[config.mk]
export PLATFORM = asap7
export DESIGN_NAME = pipe_operand_loader
export DESIGN_NICKNAME = d
export VERILOG_FILES = /design/src/rtl/pipe_operand_loader_pkg.sv /design/src/rtl/pipe_operand_loader_res_fifo.sv /design/src/rtl/pipe_operand_loader.sv
export SDC_FILE = /design/constraint.sdc
export NUM_CORES = 1
export LEC_CHECK = 0
export BUFFER_PORTS_ARGS = -buffer_cell BUFx3_ASAP7_75t_R
export CORE_MARGIN = 1.5
export CORE_UTILIZATION = 50
export CORNER = BC
export CTS_BUF_LIST = BUFx4_ASAP7_75t_R BUFx8_ASAP7_75t_R
export DETAILED_ROUTE_END_ITERATION = 12
export GPL_TIMING_DRIVEN = 1
export PLACE_DENSITY = 0.75
export SLEW_MARGIN = 40
export SYNTH_ARGS = -nofsm -noshare
export SYNTH_HDL_FRONTEND = slang
export SYNTH_SLANG_ARGS = --single-unit
[constraint.sdc]
# times in ps, capacitances in fF
create_clock -name clk -period 262 [get_ports clk]
set_input_delay 0 -clock clk [delete_from_list [all_inputs] [get_ports clk]]
set_output_delay 0 -clock clk [all_outputs]
set_load 1 [all_outputs]
[src/rtl/pipe_operand_loader_pkg.sv]
// Shared defaults and the result-entry layout for the operand loader.
package pipe_pkg;

   localparam int N_DEF     = 10;  // operand / result width
   localparam int LAT_DEF   = 3;   // pipe_ex depth in clock edges
   localparam int DEPTH_DEF = 4;   // result FIFO entries == in-flight credit limit
   localparam int TAG_W_DEF = 4;   // sequence tag width

   // One captured result: pipe_ex output plus the tag of the quad that produced it.
   typedef struct packed {
      logic [N_DEF-1:0]     data;
      logic [TAG_W_DEF-1:0] tag;
   } res_entry_t;

endpackage

[src/rtl/pipe_operand_loader_res_fifo.sv]
// Small synchronous FIFO holding captured results until the consumer pops them.
module res_fifo
   import pipe_pkg::*;
#(
   parameter int  DEPTH = DEPTH_DEF,
   parameter type T     = res_entry_t,
   localparam int CW    = $clog2(DEPTH + 1),
   localparam int PW    = (DEPTH > 1) ? $clog2(DEPTH) : 1
) (
   input  logic          clk,
   input  logic          rst,
   input  logic          i_push,
   input  T              i_wdata,
   input  logic          i_pop,
   output T              o_rdata,
   output logic [CW-1:0] o_count,
   output logic          o_full,
   output logic          o_empty
);

   T              r_mem [DEPTH];
   logic [PW-1:0] r_wr;
   logic [PW-1:0] r_rd;
   logic [CW-1:0] r_count;
   logic          w_do_push;
   logic          w_do_pop;

   // Pop on an empty FIFO is a no-op; the loader's credit scheme keeps pushes off a full one.
   assign w_do_pop  = i_pop && (r_count != '0);
   assign w_do_push = i_push && !o_full;

   assign o_rdata = r_mem[r_rd];
   assign o_count = r_count;
   assign o_empty = (r_count == '0);
   assign o_full  = (r_count == CW'(DEPTH));

   // Storage, wrap-around pointers and occupancy count.
   always_ff @(posedge clk) begin
      if (rst) begin
         r_wr    <= '0;
         r_rd    <= '0;
         r_count <= '0;
         for (int i = 0; i < DEPTH; i++) r_mem[i] <= '0;
      end else begin
         if (w_do_push) begin
            r_mem[r_wr] <= i_wdata;
            r_wr        <= (r_wr == PW'(DEPTH - 1)) ? '0 : r_wr + PW'(1);
         end
         if (w_do_pop)
            r_rd <= (r_rd == PW'(DEPTH - 1)) ? '0 : r_rd + PW'(1);
         case ({w_do_push, w_do_pop})
            2'b10:   r_count <= r_count + CW'(1);
            2'b01:   r_count <= r_count - CW'(1);
            default: r_count <= r_count;
         endcase
      end
   end

endmodule

[src/rtl/pipe_operand_loader.sv]
// Gathers operand words into A..D quads, issues them to pipe_ex, tracks the
// pipeline latency with a valid/tag delay line and collects aligned results.
module pipe_operand_loader
   import pipe_pkg::*;
#(
   parameter int N     = N_DEF,
   parameter int LAT   = LAT_DEF,
   parameter int DEPTH = DEPTH_DEF,
   parameter int TAG_W = TAG_W_DEF
) (
   input  logic             clk,
   input  logic             rst,
   input  logic [N-1:0]     in_data,
   input  logic             in_valid,
   output logic             in_ready,
   output logic [N-1:0]     A,
   output logic [N-1:0]     B,
   output logic [N-1:0]     C,
   output logic [N-1:0]     D,
   output logic             issue,
   input  logic [N-1:0]     F_in,
   output logic [N-1:0]     res_data,
   output logic [TAG_W-1:0] res_tag,
   output logic             res_valid,
   input  logic             res_ready
);

   localparam int CW = $clog2(DEPTH + 1);

   // Entry layout mirrors pipe_pkg::res_entry_t but follows this instance's widths.
   typedef struct packed {
      logic [N-1:0]     data;
      logic [TAG_W-1:0] tag;
   } ent_t;

   logic [N-1:0]     r_g [4];
   logic [1:0]       r_wptr;
   logic             r_pend;
   logic [TAG_W-1:0] r_seq;
   logic [TAG_W-1:0] r_itag;
   logic [CW-1:0]    r_inflight;
   logic [LAT-1:0]   r_vld;
   logic [TAG_W-1:0] r_tag [LAT];

   logic             w_accept;
   logic             w_issue;
   logic             w_push;
   logic [CW-1:0]    w_count;
   logic             w_full;
   logic             w_empty;
   ent_t             w_wdata;
   ent_t             w_rdata;

   assign in_ready = ~r_pend;
   assign w_accept = in_valid & ~r_pend;
   // Credit: every issued quad owns a FIFO slot from issue until it is popped.
   assign w_issue  = r_pend && ((int'(r_inflight) + int'(w_count)) < DEPTH);
   assign w_push   = r_vld[LAT-1];
   assign w_wdata  = '{data: F_in, tag: r_tag[LAT-1]};

   assign res_valid = ~w_empty;
   assign res_data  = w_rdata.data;
   assign res_tag   = w_rdata.tag;

   // Gather accepted words into slots g0..g3; a full quad blocks input until issued.
   always_ff @(posedge clk) begin
      if (rst) begin
         r_wptr <= '0;
         r_pend <= 1'b0;
         for (int i = 0; i < 4; i++) r_g[i] <= '0;
      end else begin
         if (w_accept) begin
            r_g[r_wptr] <= in_data;
            r_wptr      <= r_wptr + 2'd1;
         end
         if (w_accept && (r_wptr == 2'd3)) r_pend <= 1'b1;
         else if (w_issue)                 r_pend <= 1'b0;
      end
   end

   // Issue register: load A..D, pulse issue and stamp the quad with the next sequence tag.
   always_ff @(posedge clk) begin
      if (rst) begin
         A      <= '0;
         B      <= '0;
         C      <= '0;
         D      <= '0;
         issue  <= 1'b0;
         r_itag <= '0;
         r_seq  <= '0;
      end else begin
         issue <= w_issue;
         if (w_issue) begin
            A      <= r_g[0];
            B      <= r_g[1];
            C      <= r_g[2];
            D      <= r_g[3];
            r_itag <= r_seq;
            r_seq  <= r_seq + TAG_W'(1);
         end
      end
   end

   // Valid/tag delay line shadowing pipe_ex so only issue-aligned F values are captured.
   always_ff @(posedge clk) begin
      if (rst) begin
         r_vld <= '0;
         for (int i = 0; i < LAT; i++) r_tag[i] <= '0;
      end else begin
         r_vld[0] <= issue;
         r_tag[0] <= r_itag;
         for (int i = 1; i < LAT; i++) begin
            r_vld[i] <= r_vld[i-1];
            r_tag[i] <= r_tag[i-1];
         end
      end
   end

   // Quads issued but not yet landed in the FIFO.
   always_ff @(posedge clk) begin
      if (rst) begin
         r_inflight <= '0;
      end else begin
         case ({w_issue, w_push})
            2'b10:   r_inflight <= r_inflight + CW'(1);
            2'b01:   r_inflight <= r_inflight - CW'(1);
            default: r_inflight <= r_inflight;
         endcase
      end
   end

   res_fifo #(
      .DEPTH (DEPTH),
      .T     (ent_t)
   ) u_fifo (
      .clk     (clk),
      .rst     (rst),
      .i_push  (w_push),
      .i_wdata (w_wdata),
      .i_pop   (res_ready),
      .o_rdata (w_rdata),
      .o_count (w_count),
      .o_full  (w_full),
      .o_empty (w_empty)
   );

   // A push while full would lose a result; the credit rule makes this unreachable.
   assert property (@(posedge clk) disable iff (rst) !(w_push && w_full));

endmodule
# [After elaboration in Yosys (flattened, before gate mapping)]
# Memory sizes are Yosys's and may differ from the RTL's. A register that Yosys moved wholly into a read port is not among the register bits.
# Cells that the tools add are included.
[word_totals] regBits=25 ramBits=108 in_bits=24 out_inout_bits=57 wordCells=75 n_memories=3
[op_classes] n_addsub=9 n_lt_le_gt_ge=1 n_eq_ne=8 muxes=26 n_bitwise=6 reduce_logical=12
[memory_table] memory="u_fifo.r_mem" words=4 word_bits=14 rd=1 rd_clocked_by_memory_dff=1 wr=4 line_no="pipe_operand_loader_res_fifo.sv:21" text="T r_mem [DEPTH];"
[memory_table] memory="r_g" words=4 word_bits=10 rd=4 rd_clocked_by_memory_dff=4 wr=4 line_no="pipe_operand_loader.sv:36" text="logic [N-1:0] r_g [4];"
[memory_table] memory="r_tag" words=3 word_bits=4 rd=3 rd_clocked_by_memory_dff=0 wr=3 line_no="pipe_operand_loader.sv:43" text="logic [TAG_W-1:0] r_tag [LAT];"
[op_table] op="2-to-1 mux 14 bit" count=1
[op_table] op="OR reduction 14 bit" count=1
[op_table] op="2-to-1 mux 1 bit" count=13
[op_table] op="2-to-1 mux 2 bit" count=6
[op_table] op="2-to-1 mux 4 bit" count=3
[op_table] op="case mux 3 bit (2 select lines)" count=2
[op_table] op="equality test 2 bit (second input constant)" count=5
[op_table] op="2-to-1 mux 10 bit" count=1
[op_table] op="OR reduction 10 bit" count=1
[op_table] op="adder 2 x 1 -> 2 bit (second input constant)" count=3
[op_table] op="adder 3 x 1 -> 3 bit (second input constant)" count=2
[op_table] op="nonzero test 2 bit" count=3
[op_table] op="subtractor 3 x 1 -> 3 bit (second input constant)" count=2
[op_table] op="adder 3 x 3 -> 4 bit" count=1
[op_table] op="adder 4 x 1 -> 4 bit (second input constant)" count=1
[op_table] op="equality test 2 x 1 -> 1 bit (second input constant)" count=2
[op_table] op="logical AND 1 bit" count=4
[op_table] op="< comparator 4 x 3 -> 1 bit (second input constant)" count=1
[op_table] op="equality test 3 bit (second input constant)" count=1
[op_table] op="zero test 3 bit" count=1
[op_table] op="bitwise OR 1 bit" count=3
[op_table] op="nonzero test 3 bit" count=1
[op_table] op="NOT 1 bit" count=2
[op_table] op="AND 1 bit" count=1
[op_table] op="zero test 1 bit" count=1

# [Logic depth before layout (Yosys ltp)]
# Gate-level depths: netlist of run 1.
[logic_depth] word_depth=8 ltp_mapped=8 mapped_depth_nobuf=7

# [Cells and area by module]
# Synthesis of run 1 repeated with hierarchy kept, for this count alone.
[hier_totals] hier_cells=819 hier_area_um2=109.919
[modules_own_cells] mod="pipe_operand_loader" instances=1 cells_each=420 area_each_um2=60.565 seq_area_each_um2=32.076
[modules_own_cells] mod="res_fifo" instances=1 cells_each=399 area_each_um2=49.353 seq_area_each_um2=18.954

# [Worst setup path after synthesis of run 1]
# OpenSTA, ideal clock, no wires.
[synth_timing] kind="register to register" startpoint="reg r_inflight[1]" endpoint="reg r_inflight[2]" setup_ps=15.1 arrival_time_ps=204.4 required_ps=246.9 setup_slack_ps=42.5 path_stages_with_launch=8 path_buffers=0 period_less_slack_ps=219.5 path_cell_list="DFFHQNx1 > OAI22x1 > AO211x2 > NAND2x1 > FAx1 > AND4x1 > AO22x1 > AO21x1"
[synth_between] elab_chain_cells=5 word_cells_on_any_way=9 classes_between="add/sub (3); order compare (1); eq/ne (2); mux (1); reduce/logical (2)"
[synth_rtl] element="from (decl)" line_no="pipe_operand_loader.sv:41" text="logic [CW-1:0] r_inflight;"
[synth_rtl] element="from (signal assigned)" line_no="pipe_operand_loader.sv:125" text="2'b10: r_inflight <= r_inflight + CW'(1);"
[synth_rtl] element="from (signal assigned)" line_no="pipe_operand_loader.sv:126" text="2'b01: r_inflight <= r_inflight - CW'(1);"
[synth_rtl] element="from (signal assigned)" line_no="pipe_operand_loader.sv:127" text="default: r_inflight <= r_inflight;"
[synth_rtl] element="adder 3 x 3 -> 4 bit" line_no="pipe_operand_loader.sv:57" text="assign w_issue = r_pend && ((int'(r_inflight) + int'(w_count)) < DEPTH);"
[synth_rtl] element="< comparator 4 x 3 -> 1 bit" line_no="pipe_operand_loader.sv:57"
[synth_rtl] element="logical AND 1 bit" line_no="pipe_operand_loader.sv:57"
[synth_rtl] element="equality test 2 x 1 -> 1 bit / equality test 2 bit (equally long branches)" line_no="pipe_operand_loader.sv:124" text="case ({w_issue, w_push})"
[synth_rtl] element="case mux 3 bit (2 select lines) / nonzero test 2 bit (equally long branches)"
# Parallel ways exist; a longest one is shown, timed or not.
# A chain may end at the register's enable or synchronous reset.

==> results of run 1 <==
[cells by family (layout without fill, tap and decap cells)]
logic type                 Yosys count  count (layout)  synth area share (%)
AOI/OAI and AO/OA                  243             243                  24.2
and+or+nand+nor                    233             233                  19.7
DFF                                175             175                  46.9
buffers and inverters              147             329                  8.50
xor gates and xnor gates             4               4                 0.589
adders and majority gates            1               1                 0.187
[worst max-delay path, cell delays in order (launching register included)]
cell and delay (ps):
DFFHQNx1 38, BUFx6f 24, OA211x2 48, AO21x1 20
BUFx3 15
[worst min-delay path by stage]
| stage | start | cells after the start | endpoint |
|---|---|---|---|
| after CTS | F_in[7] | 6 | u_fifo.r_mem[2][11] |
| after detailed placement | F_in[0] | 2 | u_fifo.r_mem[3][4] |
| after floorplan | in_data[0] | 1 | r_g[0][0] |
| after global placement | F_in[0] | 2 | u_fifo.r_mem[3][4] |
| after global routing | F_in[4] | 6 | u_fifo.r_mem[0][8] |
| final | res_ready | 6 | flop |
[stage by stage]
stage / utilization (%) / hold slack [ps] / total power, mW
floorplan: - / 3.58 / 1.18
global placement: 53.9 / 18.6 / 1.21
detailed placement: 53.9 / 18.6 / 1.21
CTS: 59.8 / 0.260 / 1.96
global route: 59.9 / 0.528 / 2.00
finish: 59.9 / -0.102 / 1.96
[final cells by class]
| cell class | count | area, µm² |
|---|---|---|
| fillers | 1076 | 86.2 |
| multi-input cells | 481 | 48.6 |
| clock inverters | 13 | 1.90 |
| well taps | 108 | 3.15 |
| flip-flops and latches | 175 | 51.0 |
| repair buffers | 210 | 17.0 |
| clock buffers | 19 | 3.18 |
| inverters | 87 | 3.85 |
[repair_timing]
action,in CTS,in global routing
hold buffers,104,4
hold endpoints to repair,103,5
endpoints found under the setup margin,0,0
[layer usage]
| metal | global-route usage (%) | vias up |
|---|---|---|
| M1 | - | 3032 |
| M2 | 18.4 | 3969 |
| M3 | 15.2 | 331 |
| M4 | 1.94 | 59 |
| M5 | 1.83 | 0 |
| M6 | 0 | 0 |
| M7 | 0 | - |
[registers in the layout, indices dropped and copies added (netlist names), 3 cells and up, named ones only]
register	count
u_fifo.r_mem	56
r_inflight	3
r_g	40
B	10
D	10
u_fifo.o_count	3
r_itag	4
r_seq	4
A	10
r_vld	3
C	10
r_tag	12
[Yosys cell counts (all sizes together) (5+ instances only)]
library cell    n
OR3             6
OAI22           5
AND2           20
OR2            10
AND3           28
DFFHQN        175
OAI21          31
AO32           10
INV            87
OA21           37
NOR3           10
AO21           74
NAND2          80
BUF            60
NOR2           68
OR4             6
OA211          75
[report_power, final]
part / total, mW / switching [mW] / internal (mW)
clock network: 0.752 / 0.404 / 0.348
logic: 0.147 / 0.0711 / 0.0754
registers: 1.06 / 0.0181 / 1.04
total: 1.96 / 0.493 / 1.46
==> results by group, run 1 <==
CTS
  – Root buf cell: BUFx4
  – CTS buffer count: 17
  – Worst-case clock buffer depth: 2
  – Clk slew on worst S/H paths: 15 ps
  – Post CTS Setup Buffer Count: 0
  – # H-tree levels: 4
  – Clk Latency, worst-skew pair: 61 ps
  – Post_cts resized: 0
  – TritonCTS clock tree: done
  – Sink Count: 175

Setup path
  – Reg2reg setup slack: 38 ps
  – Arrival @ worst endpoint: 246 ps
  – Critical R2R Launch: r_inflight[1]
  – Crit Path Class: flop to output port
  – Startpoint types: flop
  – Worst setup EP type: output port
  – Setup crit end: res_tag[2]
  – CP Data Required Time: 262 ps
  – Worst-path fanout max: 56
  – Reg2reg end: r_inflight[2]
  – Reg2reg path depth: 7

Drt
  – Post-route ant nets: 0
  – DR vias/cell: 6.76
  – DRT iter0 DRCs: 162
  – M2 Routed Length: 827 µm
  – DR vias: 7,391
  – DRC viols: 0
  – Top sig layer: M5
  – WL per Instance: 1.84 µm
  – M4 wire len: 158 µm
  – M3 routed WL: 984 µm
  – WL final: 2020 µm
  – 1st-pass router iterations: 4

Timing
  – Crit path time final: 246 ps
  – Max-slew violations: 0
  – TNS Setup: 0 ps
  – Fin Clk Skew: 5.10 ps
  – RSZ-0062 raised after global routing: no
  – Final hold violations: 1
  – Hold_ws: -0.102 ps
  – Tcrit/Tclk final: 94.0%
  – Fin worst setup slack: 15.6 ps
  – Slew @ Worst Pin: 142 ps
  – Final setup fails: 0
  – Normalized max-slew margin: 55.6%
  – Fmax: 4060 MHz

Pwr
  – LEAKAGE: 87.3 nW
  – VDD IR-drop max: 5570 µV
  – P per Cell Area: 15,200 mW/mm²

Floorplan
  – Core Area: 215 µm²
  – # rows: 54
  – Initial core utilization: 50.7%
  – Die width: 17.8 µm
  – Die Ht: 17.8 µm
  – Die Footprint: 315 µm²
  – Total I/O pin count: 81

Synth
  – Top cells by area, synth: DFFHQNx1 47%, OA211x2 8.0%, NAND2x1 6.3%, AO21x1 5.9%, NOR2x1 5.5%
  – Share of flip-flops with an asynchronous set or reset: 0%
  – Yosys warnings: 2
  – Post-synth top area share: 46.9%
  – Ys flop type: DFFHQNx1
  – Mapped cell area: 109 µm²
  – Leading area contributor after synthesis: DFFHQNx1
  – Syn_area_per_cell: 0.136 µm²
  – Net Count, Synth: 828
  – Synth unique cells: 38
  – Synth Register Bits: 175
  – Seq/Total Area, Yosys: 46.9%
  – Syn Inst Count: 803

Placed design
  – Setup WS pre-CTS: 34.5 ps
  – Dpl cells: 953
  – GPL Wtd Cong: 0.524
  – Placed cell areas: 116 µm²
  – PortBufs: 80
  – DP HPWL: 1290 µm

Hold path
  – Worst Hold Class: input pin to flop

Finish
  – Non-filler cells, final: 1,093
  – Final Cell Area: 129 µm²
  – Antenna diodes: 0
  – Layout area overhead: 18.2%
  – Most frequent cells in the layout: 175 x DFFHQNx1, 108 x BUFx2, 98 x BUFx3, 85 x INVx1, 79 x NAND2x1
  – Post-layout net count: 997
  – Fraction of layout cells with a size suffix above 1: 40.2%
  – Commonest non-fill, non-tap cell in the layout: DFFHQNx1

Global route
  – Vias in the first global route: 6,735
  – First-pass GRT wire length: 3240 µm
  – Total grt overflow: 0
  – Gr usage total: 7.67%
  – Largest net degree at the start of global routing: 57

Run
  – Max-cap violation count: 0

Outcome
  – Status: finished with violations
  – Failing checks: negative hold slack
Power figures use the tool's default switching activity.
==> inputs of run 2 (changes only) <==
- ABC_AREA: not set -> 1
- REMOVE_ABC_BUFFERS: not set -> 1
==> results by group, run 2 <==
Outcome
  – Status: finished, final reports clean

Setup path
  – Critical R2R Launch: u_fifo.o_count[1]
  – Worst setup EP type: flop
  – Startpoint types: flop
  – Slowest stage delay, CP: 60 ps (+12 ps)
  – Reg2reg path depth: 7 (unchanged)
  – Crit Path Class: flop to flop
  – Slowest cell on crit path: DFFHQNx1
  – Reg2reg setup slack: 14 ps (-24 ps)
  – Worst-path fanout max: 50 (-11%)
  – Critical path, cell by cell: NOR2x1 > AOI21x1 > NAND2x2 > BUFx6f > INVx1 > BUFx3 > OA21x2
  – Arrival @ worst endpoint: 298 ps (+51 ps)
  – CP Data Required Time: 312 ps (+50 ps)
  – Reg2reg end: B[8]

Global route
  – Vias in the first global route: 6,938 (+3.0%)
  – Largest net degree at the start of global routing: 51 (-11%)
  – Total grt overflow: 0 (unchanged)
  – Gr usage total: 8.13% (+0.45 points)
  – First-pass GRT wire length: 3240 µm (about the same)

Finish
  – Layout area overhead: 20.4%
  – Non-filler cells, final: 1,044 (-4.5%)
  – Antenna diodes: 0 (unchanged)
  – Final core occ: 61.6% (+1.7 points)
  – Max reg flops: 56 (unchanged)
  – Final Cell Area: 124 µm² (-3.9%)
  – Most frequent cells in the layout: 175 x DFFHQNx1, 122 x INVx1, 120 x BUFx2, 92 x BUFx3, 87 x OA21x2
  – Largest regs: u_fifo.r_mem: 56 flops, r_g: 40 flops, r_tag: 12 flops
  – Post-layout net count: 954 (-4.3%)
  – Commonest non-fill, non-tap cell in the layout: DFFHQNx1
  – Fraction of layout cells with a size suffix above 1: 38.7% (-1.5 points)
  – Largest Register: u_fifo.r_mem

Pwr
  – P per Cell Area: 18,100 mW/mm² (+19%)
  – Total chip power: 2.24 mW (+15%)
  – VDD IR-drop max: 5370 µV (-3.6%)
  – LEAKAGE: 77.9 nW (-11%)

Floorplan
  – # rows: 52 (-3.7%)
  – Total I/O pin count: 81 (unchanged)
  – Initial core utilization: 51.2% (+0.50 points)
  – Core Area: 201 µm² (-6.5%)
  – Die Footprint: 301 µm² (-4.7%)
  – Die width: 17.3 µm (-2.4%)
  – Die Ht: 17.3 µm (-2.4%)

Timing
  – Crit path time final: 248 ps (+1.71 ps)
  – RSZ-0062 raised after global routing: no
  – Normalized max-slew margin: 52.1% (-3.5 points)
  – Tcrit/Tclk final: 94.7% (+0.65 points)
  – Fin Clk Skew: 3.85 ps (-1.25 ps)
  – Max-slew violations: 0 (unchanged)
  – Final setup fails: 0 (unchanged)
  – Final hold violations: 0 (-1)
  – Slew @ Worst Pin: 153 ps (+11.1 ps)
  – Fmax: 4030 MHz (-0.69%)

Synth
  – Seq/Total Area, Yosys: 49.7% (+2.8 points)
  – Post-synth top area share: 49.7% (+2.8 points)
  – Syn_area_per_cell: 0.139 µm² (+2.4%)
  – Top-count cell post-synth: DFFHQNx1
  – Synth Register Bits: 175 (unchanged)
  – Synth unique cells: 28 (-26%)
  – Synth top cells by count: 175 x DFFHQNx1, 122 x INVx1, 87 x OA21x2
  – Top cells by area, synth: DFFHQNx1 50%, OA21x2 8.6%, AO22x1 5.4%, INVx1 5.2%, AO21x1 5.0%
  – Ys flop type: DFFHQNx1
  – Syn Inst Count: 740 (-7.8%)
  – Leading area contributor after synthesis: DFFHQNx1
  – Share of flip-flops with an asynchronous set or reset: 0% (unchanged)
  – Yosys warnings: 2 (unchanged)
  – Mapped cell area: 103 µm² (-5.6%)

CTS
  – TritonCTS clock tree: done
  – Clk slew on worst S/H paths: 15 ps (about the same)
  – Worst-case clock buffer depth: 2 (unchanged)
  – Post_cts resized: 0 (unchanged)
  – # H-tree levels: 4 (unchanged)
  – Post CTS Setup Buffer Count: 0 (unchanged)
  – Root buf cell: BUFx4
  – Clk Latency, worst-skew pair: 59 ps (-2 ps)
  – Sink Count: 175 (unchanged)
  – CTS buffer count: 17 (unchanged)

Hold path
  – Hold Path Depth: 6 (unchanged)
  – Hold EP: r_g[0][4]
  – Critical hold path startpoint: in_data[4]
  – Worst Hold Class: input pin to flop

Placed design
  – Dpl cells: 894 (-6.2%)
  – PortBufs: 80 (unchanged)
  – DP HPWL: 1310 µm (+1.6%)
  – GPL Wtd Cong: 0.545 (+4.1%)
  – Placed cell areas: 110 µm² (-4.6%)

Drt
  – M2 Routed Length: 749 µm (-9.4%)
  – DR vias/cell: 6.70 (-0.97%)
  – Post-route ant nets: 0 (unchanged)
  – DR vias: 6,991 (-5.4%)
  – 1st-pass router iterations: 3 (-1)
  – WL final: 1980 µm (-1.8%)
  – DRT iter0 DRCs: 165 (+1.9%)
  – DRC viols: 0 (unchanged)
  – M3 routed WL: 1010 µm (+3.0%)
  – WL per Instance: 1.90 µm (+2.8%)
  – M4 wire len: 160 µm (+1.3%)

Run
  – Max-cap violation count: 0 (unchanged)
## run 2: changes by cell type after synthesis, moves of 14 or more
cell and delta:
AO22x1 +41, BUFx2 -14, AND3x1 -17, INVx1 +36, OAI22x1 +23, OA211x2 -75
OA21x2 +50, AO21x1 -15, NOR2x1 -33, NAND2x2 +14, NAND2x1 -34
## run 2: worst max path at each step
| stage | slack (ps) | to | cells past startpoint | from |
|---|---|---|---|---|
| 2_1_floorplan | -40 | r_itag[2] | 6 | u_fifo.o_count[1] |
| 3_3_place_gp | 35 | r_pend | 8 | u_fifo.o_count[1] |
| 3_5_place_dp | 27 | B[2] | 7 | u_fifo.o_count[1] |
| 4_1_cts | 23 | res_tag[0] | 5 | flop |
| 5_1_grt | 6 | B[2] | 7 | u_fifo.o_count[1] |
| 6_report | 14 | B[8] | 7 | u_fifo.o_count[1] |
## run 2: what timing repair did
action | in CTS | in global routing
endpoints found under the hold margin | 110 | 1
endpoints found under the setup margin | 0 | 0
hold buffers | 119 | 1
## run 2: logic make-up (layout without fill, tap and decap cells)
family | after synthesis | count (layout) | synth area share, %
compound gates | 253 | 253 | 27.3
flops | 175 | 175 | 49.7
buf+inv | 168 | 368 | 8.94
simple gates | 140 | 140 | 13.5
xor+xnor | 3 | 3 | 0.468
fa+ha+maj | 1 | 1 | 0.199
## run 2: where the power goes
group	leakage (nW)	total [mW]	internal, mW	switching (mW)
combinational	45.7	0.446	0.223	0.224
clock	3.45	0.716	0.332	0.384
sequential	28.8	1.08	1.06	0.0242
total	77.9	2.24	1.61	0.632
## run 2: cell type report
type | count | area, µm²
Tap cell | 104 | 3.03
Multi-Input combinational cell | 397 | 42.6
Clock buffer | 18 | 3.08
Sequential cell | 175 | 51.0
Fill cell | 973 | 77.2
Clock inverter | 12 | 1.47
Timing Repair Buffer | 214 | 17.1
Inverter | 124 | 5.45
## run 2: critical path: cells and delay by family (launching register included)
kind,cells,cell delay [ps]
buf+inv,3,74
flops,1,60
compound gates,2,47
simple gates,2,26
## run 2: metal layers
metal / part of all wire [%] / global-route usage (%)
M2: 38 / 17.6
M3: 51 / 17.2
M4: 8.1 / 2.42
M5: 2.7 / 2.24
M6: 0 / 0
M7: 0 / 0
## run 2: metrics by stage
step | setup WS (ps) | TNS, ps | hold slack, ps
3_5_place_dp | 27.0 | 0 | 16.0
3_3_place_gp | 34.7 | 0 | 15.8
6_report | 13.9 | 0 | 3.18
4_1_cts | 22.6 | 0 | 1.30
2_1_floorplan | -39.7 | -1526 | -5.27
5_1_grt | 6.25 | 0 | 1.27
==> inputs of run 3 (changes only) <==
==> constraint.sdc (replaced) <==
# times in ps, capacitances in fF
create_clock -name clk -period 280 [get_ports clk]
set_input_delay 0 -clock clk [delete_from_list [all_inputs] [get_ports clk]]
set_output_delay 0 -clock clk [all_outputs]
set_load 10 [all_outputs]
==> results by group, run 3 (synthesis results as in run 2) <==
Outcome
  – Status: finished, final reports clean

Timing
  – Final setup fails: 0 (unchanged)
  – Fin worst setup slack: 16.4 ps (+2.54 ps)
  – Final hold violations: 0 (unchanged)
  – RSZ-0062 raised after global routing: no
  – Fin Clk Skew: 6.31 ps (+2.46 ps)
  – Slew @ Worst Pin: 147 ps (-6.52 ps)
  – Max-slew violations: 0 (unchanged)
  – Tcrit/Tclk final: 94.1% (-0.57 points)
  – Fmax: 3790 MHz (-5.9%)
  – Normalized max-slew margin: 54.2% (+2.0 points)
  – Crit path time final: 264 ps (+15.5 ps)

Placed design
  – Setup WS pre-CTS: 33.5 ps (+6.54 ps)
  – GPL Wtd Cong: 0.541 (-0.70%)
  – DP HPWL: 1310 µm (about the same)
  – PortBufs: 80 (unchanged)

Floorplan
  – Die Ht: 17.3 µm (unchanged)
  – # rows: 52 (unchanged)
  – Initial core utilization: 51.2% (unchanged)
  – Die Footprint: 301 µm² (unchanged)
  – Core Area: 201 µm² (unchanged)
  – Die width: 17.3 µm (unchanged)
  – Total I/O pin count: 81 (unchanged)

Finish
  – Layout area overhead: 23.5%
  – Fraction of layout cells with a size suffix above 1: 39.0% (+0.32 points)
  – Post-layout net count: 957 (+0.31%)
  – Largest Register: u_fifo.r_mem
  – Most frequent cells in the layout: 175 x DFFHQNx1, 123 x BUFx2, 122 x INVx1, 94 x BUFx3, 87 x OA21x2
  – Largest regs: u_fifo.r_mem: 56 flops, r_g: 40 flops, r_tag: 12 flops
  – Final core occ: 63.1% (+1.6 points)
  – Max reg flops: 56 (unchanged)
  – Commonest non-fill, non-tap cell in the layout: DFFHQNx1
  – Antenna diodes: 0 (unchanged)

Setup path
  – Crit Path Class: flop to flop
  – Critical R2R Launch: u_fifo.o_count[1]
  – Reg2reg setup slack: 16 ps (+3 ps)
  – Reg2reg end: r_seq[2]
  – Worst-path fanout max: 43 (-14%)
  – Slowest cell on crit path: DFFHQNx1
  – Family with the most delay on the worst path: simple AND/OR/NAND/NOR gates
  – Startpoint types: flop
  – Worst setup EP type: flop
  – WP buf/inv: 1 (-2)
  – Arrival @ worst endpoint: 313 ps (+16 ps)
  – Slowest stage delay, CP: 58 ps (-2 ps)
  – Reg2reg path depth: 8 (+1)
  – CP Data Required Time: 330 ps (+18 ps)
  – Critical path, cell by cell: NAND2x1 > AOI21x1 > NAND2x2 > BUFx3 > NOR2x1 > NAND2x1 > OAI21x1 > AOI21x1

Drt
  – DRC viols: 0 (unchanged)
  – WL final: 2010 µm (+1.5%)
  – DR vias: 6,973 (-0.26%)
  – 1st-pass router iterations: 4 (+1)
  – WL per Instance: 1.92 µm (+1.0%)
  – Post-route ant nets: 0 (unchanged)
  – DR vias/cell: 6.65 (-0.73%)
  – DRT iter0 DRCs: 132 (-20%)

Pwr
  – P per Cell Area: 18,500 mW/mm² (+2.3%)
  – VDD IR-drop max: 6280 µV (+17%)
  – LEAKAGE: 78.7 nW (+0.90%)

CTS
  – # H-tree levels: 4 (unchanged)
  – Clk slew on worst S/H paths: 16 ps (about the same)
  – Post CTS Setup Buffer Count: 0 (unchanged)
  – Post_cts resized: 0 (unchanged)
  – Clk Latency, worst-skew pair: 63 ps (+4 ps)
  – Root buf cell: BUFx4
  – TritonCTS clock tree: done
  – Worst-case clock buffer depth: 2 (unchanged)
  – CTS buffer count: 17 (unchanged)
  – Sink Count: 175 (unchanged)

Global route
  – First-pass GRT wire length: 3250 µm (+0.53%)
  – Total grt overflow: 0 (unchanged)
  – Gr usage total: 8.20% (+0.075 points)
  – Vias in the first global route: 6,854 (-1.2%)
  – Largest net degree at the start of global routing: 44 (-14%)

Hold path
  – Hold Path Depth: 7 (+1)
  – Critical hold path startpoint: res_ready
  – Worst Hold Class: input pin to flop

Run
  – Max-cap violation count: 0 (unchanged)
## run 3: cell count changes in the layout (fill, tap and decap cells not counted), sizes merged
cell / before / now
INV: 134 / 126
CKINVDC: 2 / 13
BUF: 232 / 234
## run 3: where the power goes
| group | internal, mW | total (mW) | leakage (nW) | switching, mW |
|---|---|---|---|---|
| clock | 0.333 | 0.780 | 4.35 | 0.447 |
| combinational | 0.213 | 0.564 | 45.5 | 0.351 |
| sequential | 0.985 | 1.01 | 28.8 | 0.0232 |
## run 3: worst max-delay path by stage
stage	cells after the start	endpoint	slack [ps]	start
2_1_floorplan	5	r_itag[2]	-55	r_pend
3_3_place_gp	8	r_seq[2]	39	u_fifo.o_count[1]
3_5_place_dp	8	r_seq[2]	34	u_fifo.o_count[1]
4_1_cts	8	r_seq[2]	31	u_fifo.o_count[1]
5_1_grt	8	r_seq[2]	11	u_fifo.o_count[1]
6_report	8	r_seq[2]	16	u_fifo.o_count[1]
## run 3: final cells by class
type	instances	area, µm²
fill	915	74.0
sequential	175	51.0
multi-input combinational	397	42.6
timing repair buffer	217	17.2
inverter	124	5.45
clock inverter	15	4.71
tap	104	3.03
clock buffer	17	2.90
## run 3: layer usage
layer  vias to the layer above  routed length [µm]  track usage, %
M7                           -                   0               0
M6                           0                   0               0
M5                           0                  50            2.16
M4                          65                 135            2.13
M3                         327                1060            17.7
M2                        3757                 766            17.7
M1                        2824                   -               -
## run 3: worst register-to-register path: cells and delay by family, from the launching register on
| family | cells | stage delay, ps |
|---|---|---|
| buffers and inverters | 1 | 38 |
| AND/OR/NAND/NOR | 4 | 115 |
| flip-flops | 1 | 58 |
| AO/OA/AOI/OAI | 3 | 43 |
## run 3: repair_timing
| item | in CTS | in global routing |
|---|---|---|
| hold buffers | 121 | 2 |
| hold endpoints to repair | 113 | 3 |
| setup endpoints to repair | 0 | 0 |
## run 3: metrics by stage
| step | cells | hold WS, ps | setup TNS, ps | power (mW) | cell area, µm² |
|---|---|---|---|---|---|
| 2_1_floorplan | 696 | -5.27 | -2048 | 1.45 | 99.0 |
| 3_3_place_gp | 894 | 15.7 | 0 | 1.57 | 110 |
| 3_5_place_dp | 894 | 16.1 | 0 | 1.58 | 110 |
| 4_1_cts | 1047 | 0.347 | 0 | 2.36 | 127 |
| 5_1_grt | 1049 | 0.00257 | 0 | 2.40 | 127 |
| 6_report | 1049 | 1.91 | 0 | 2.35 | 127 |
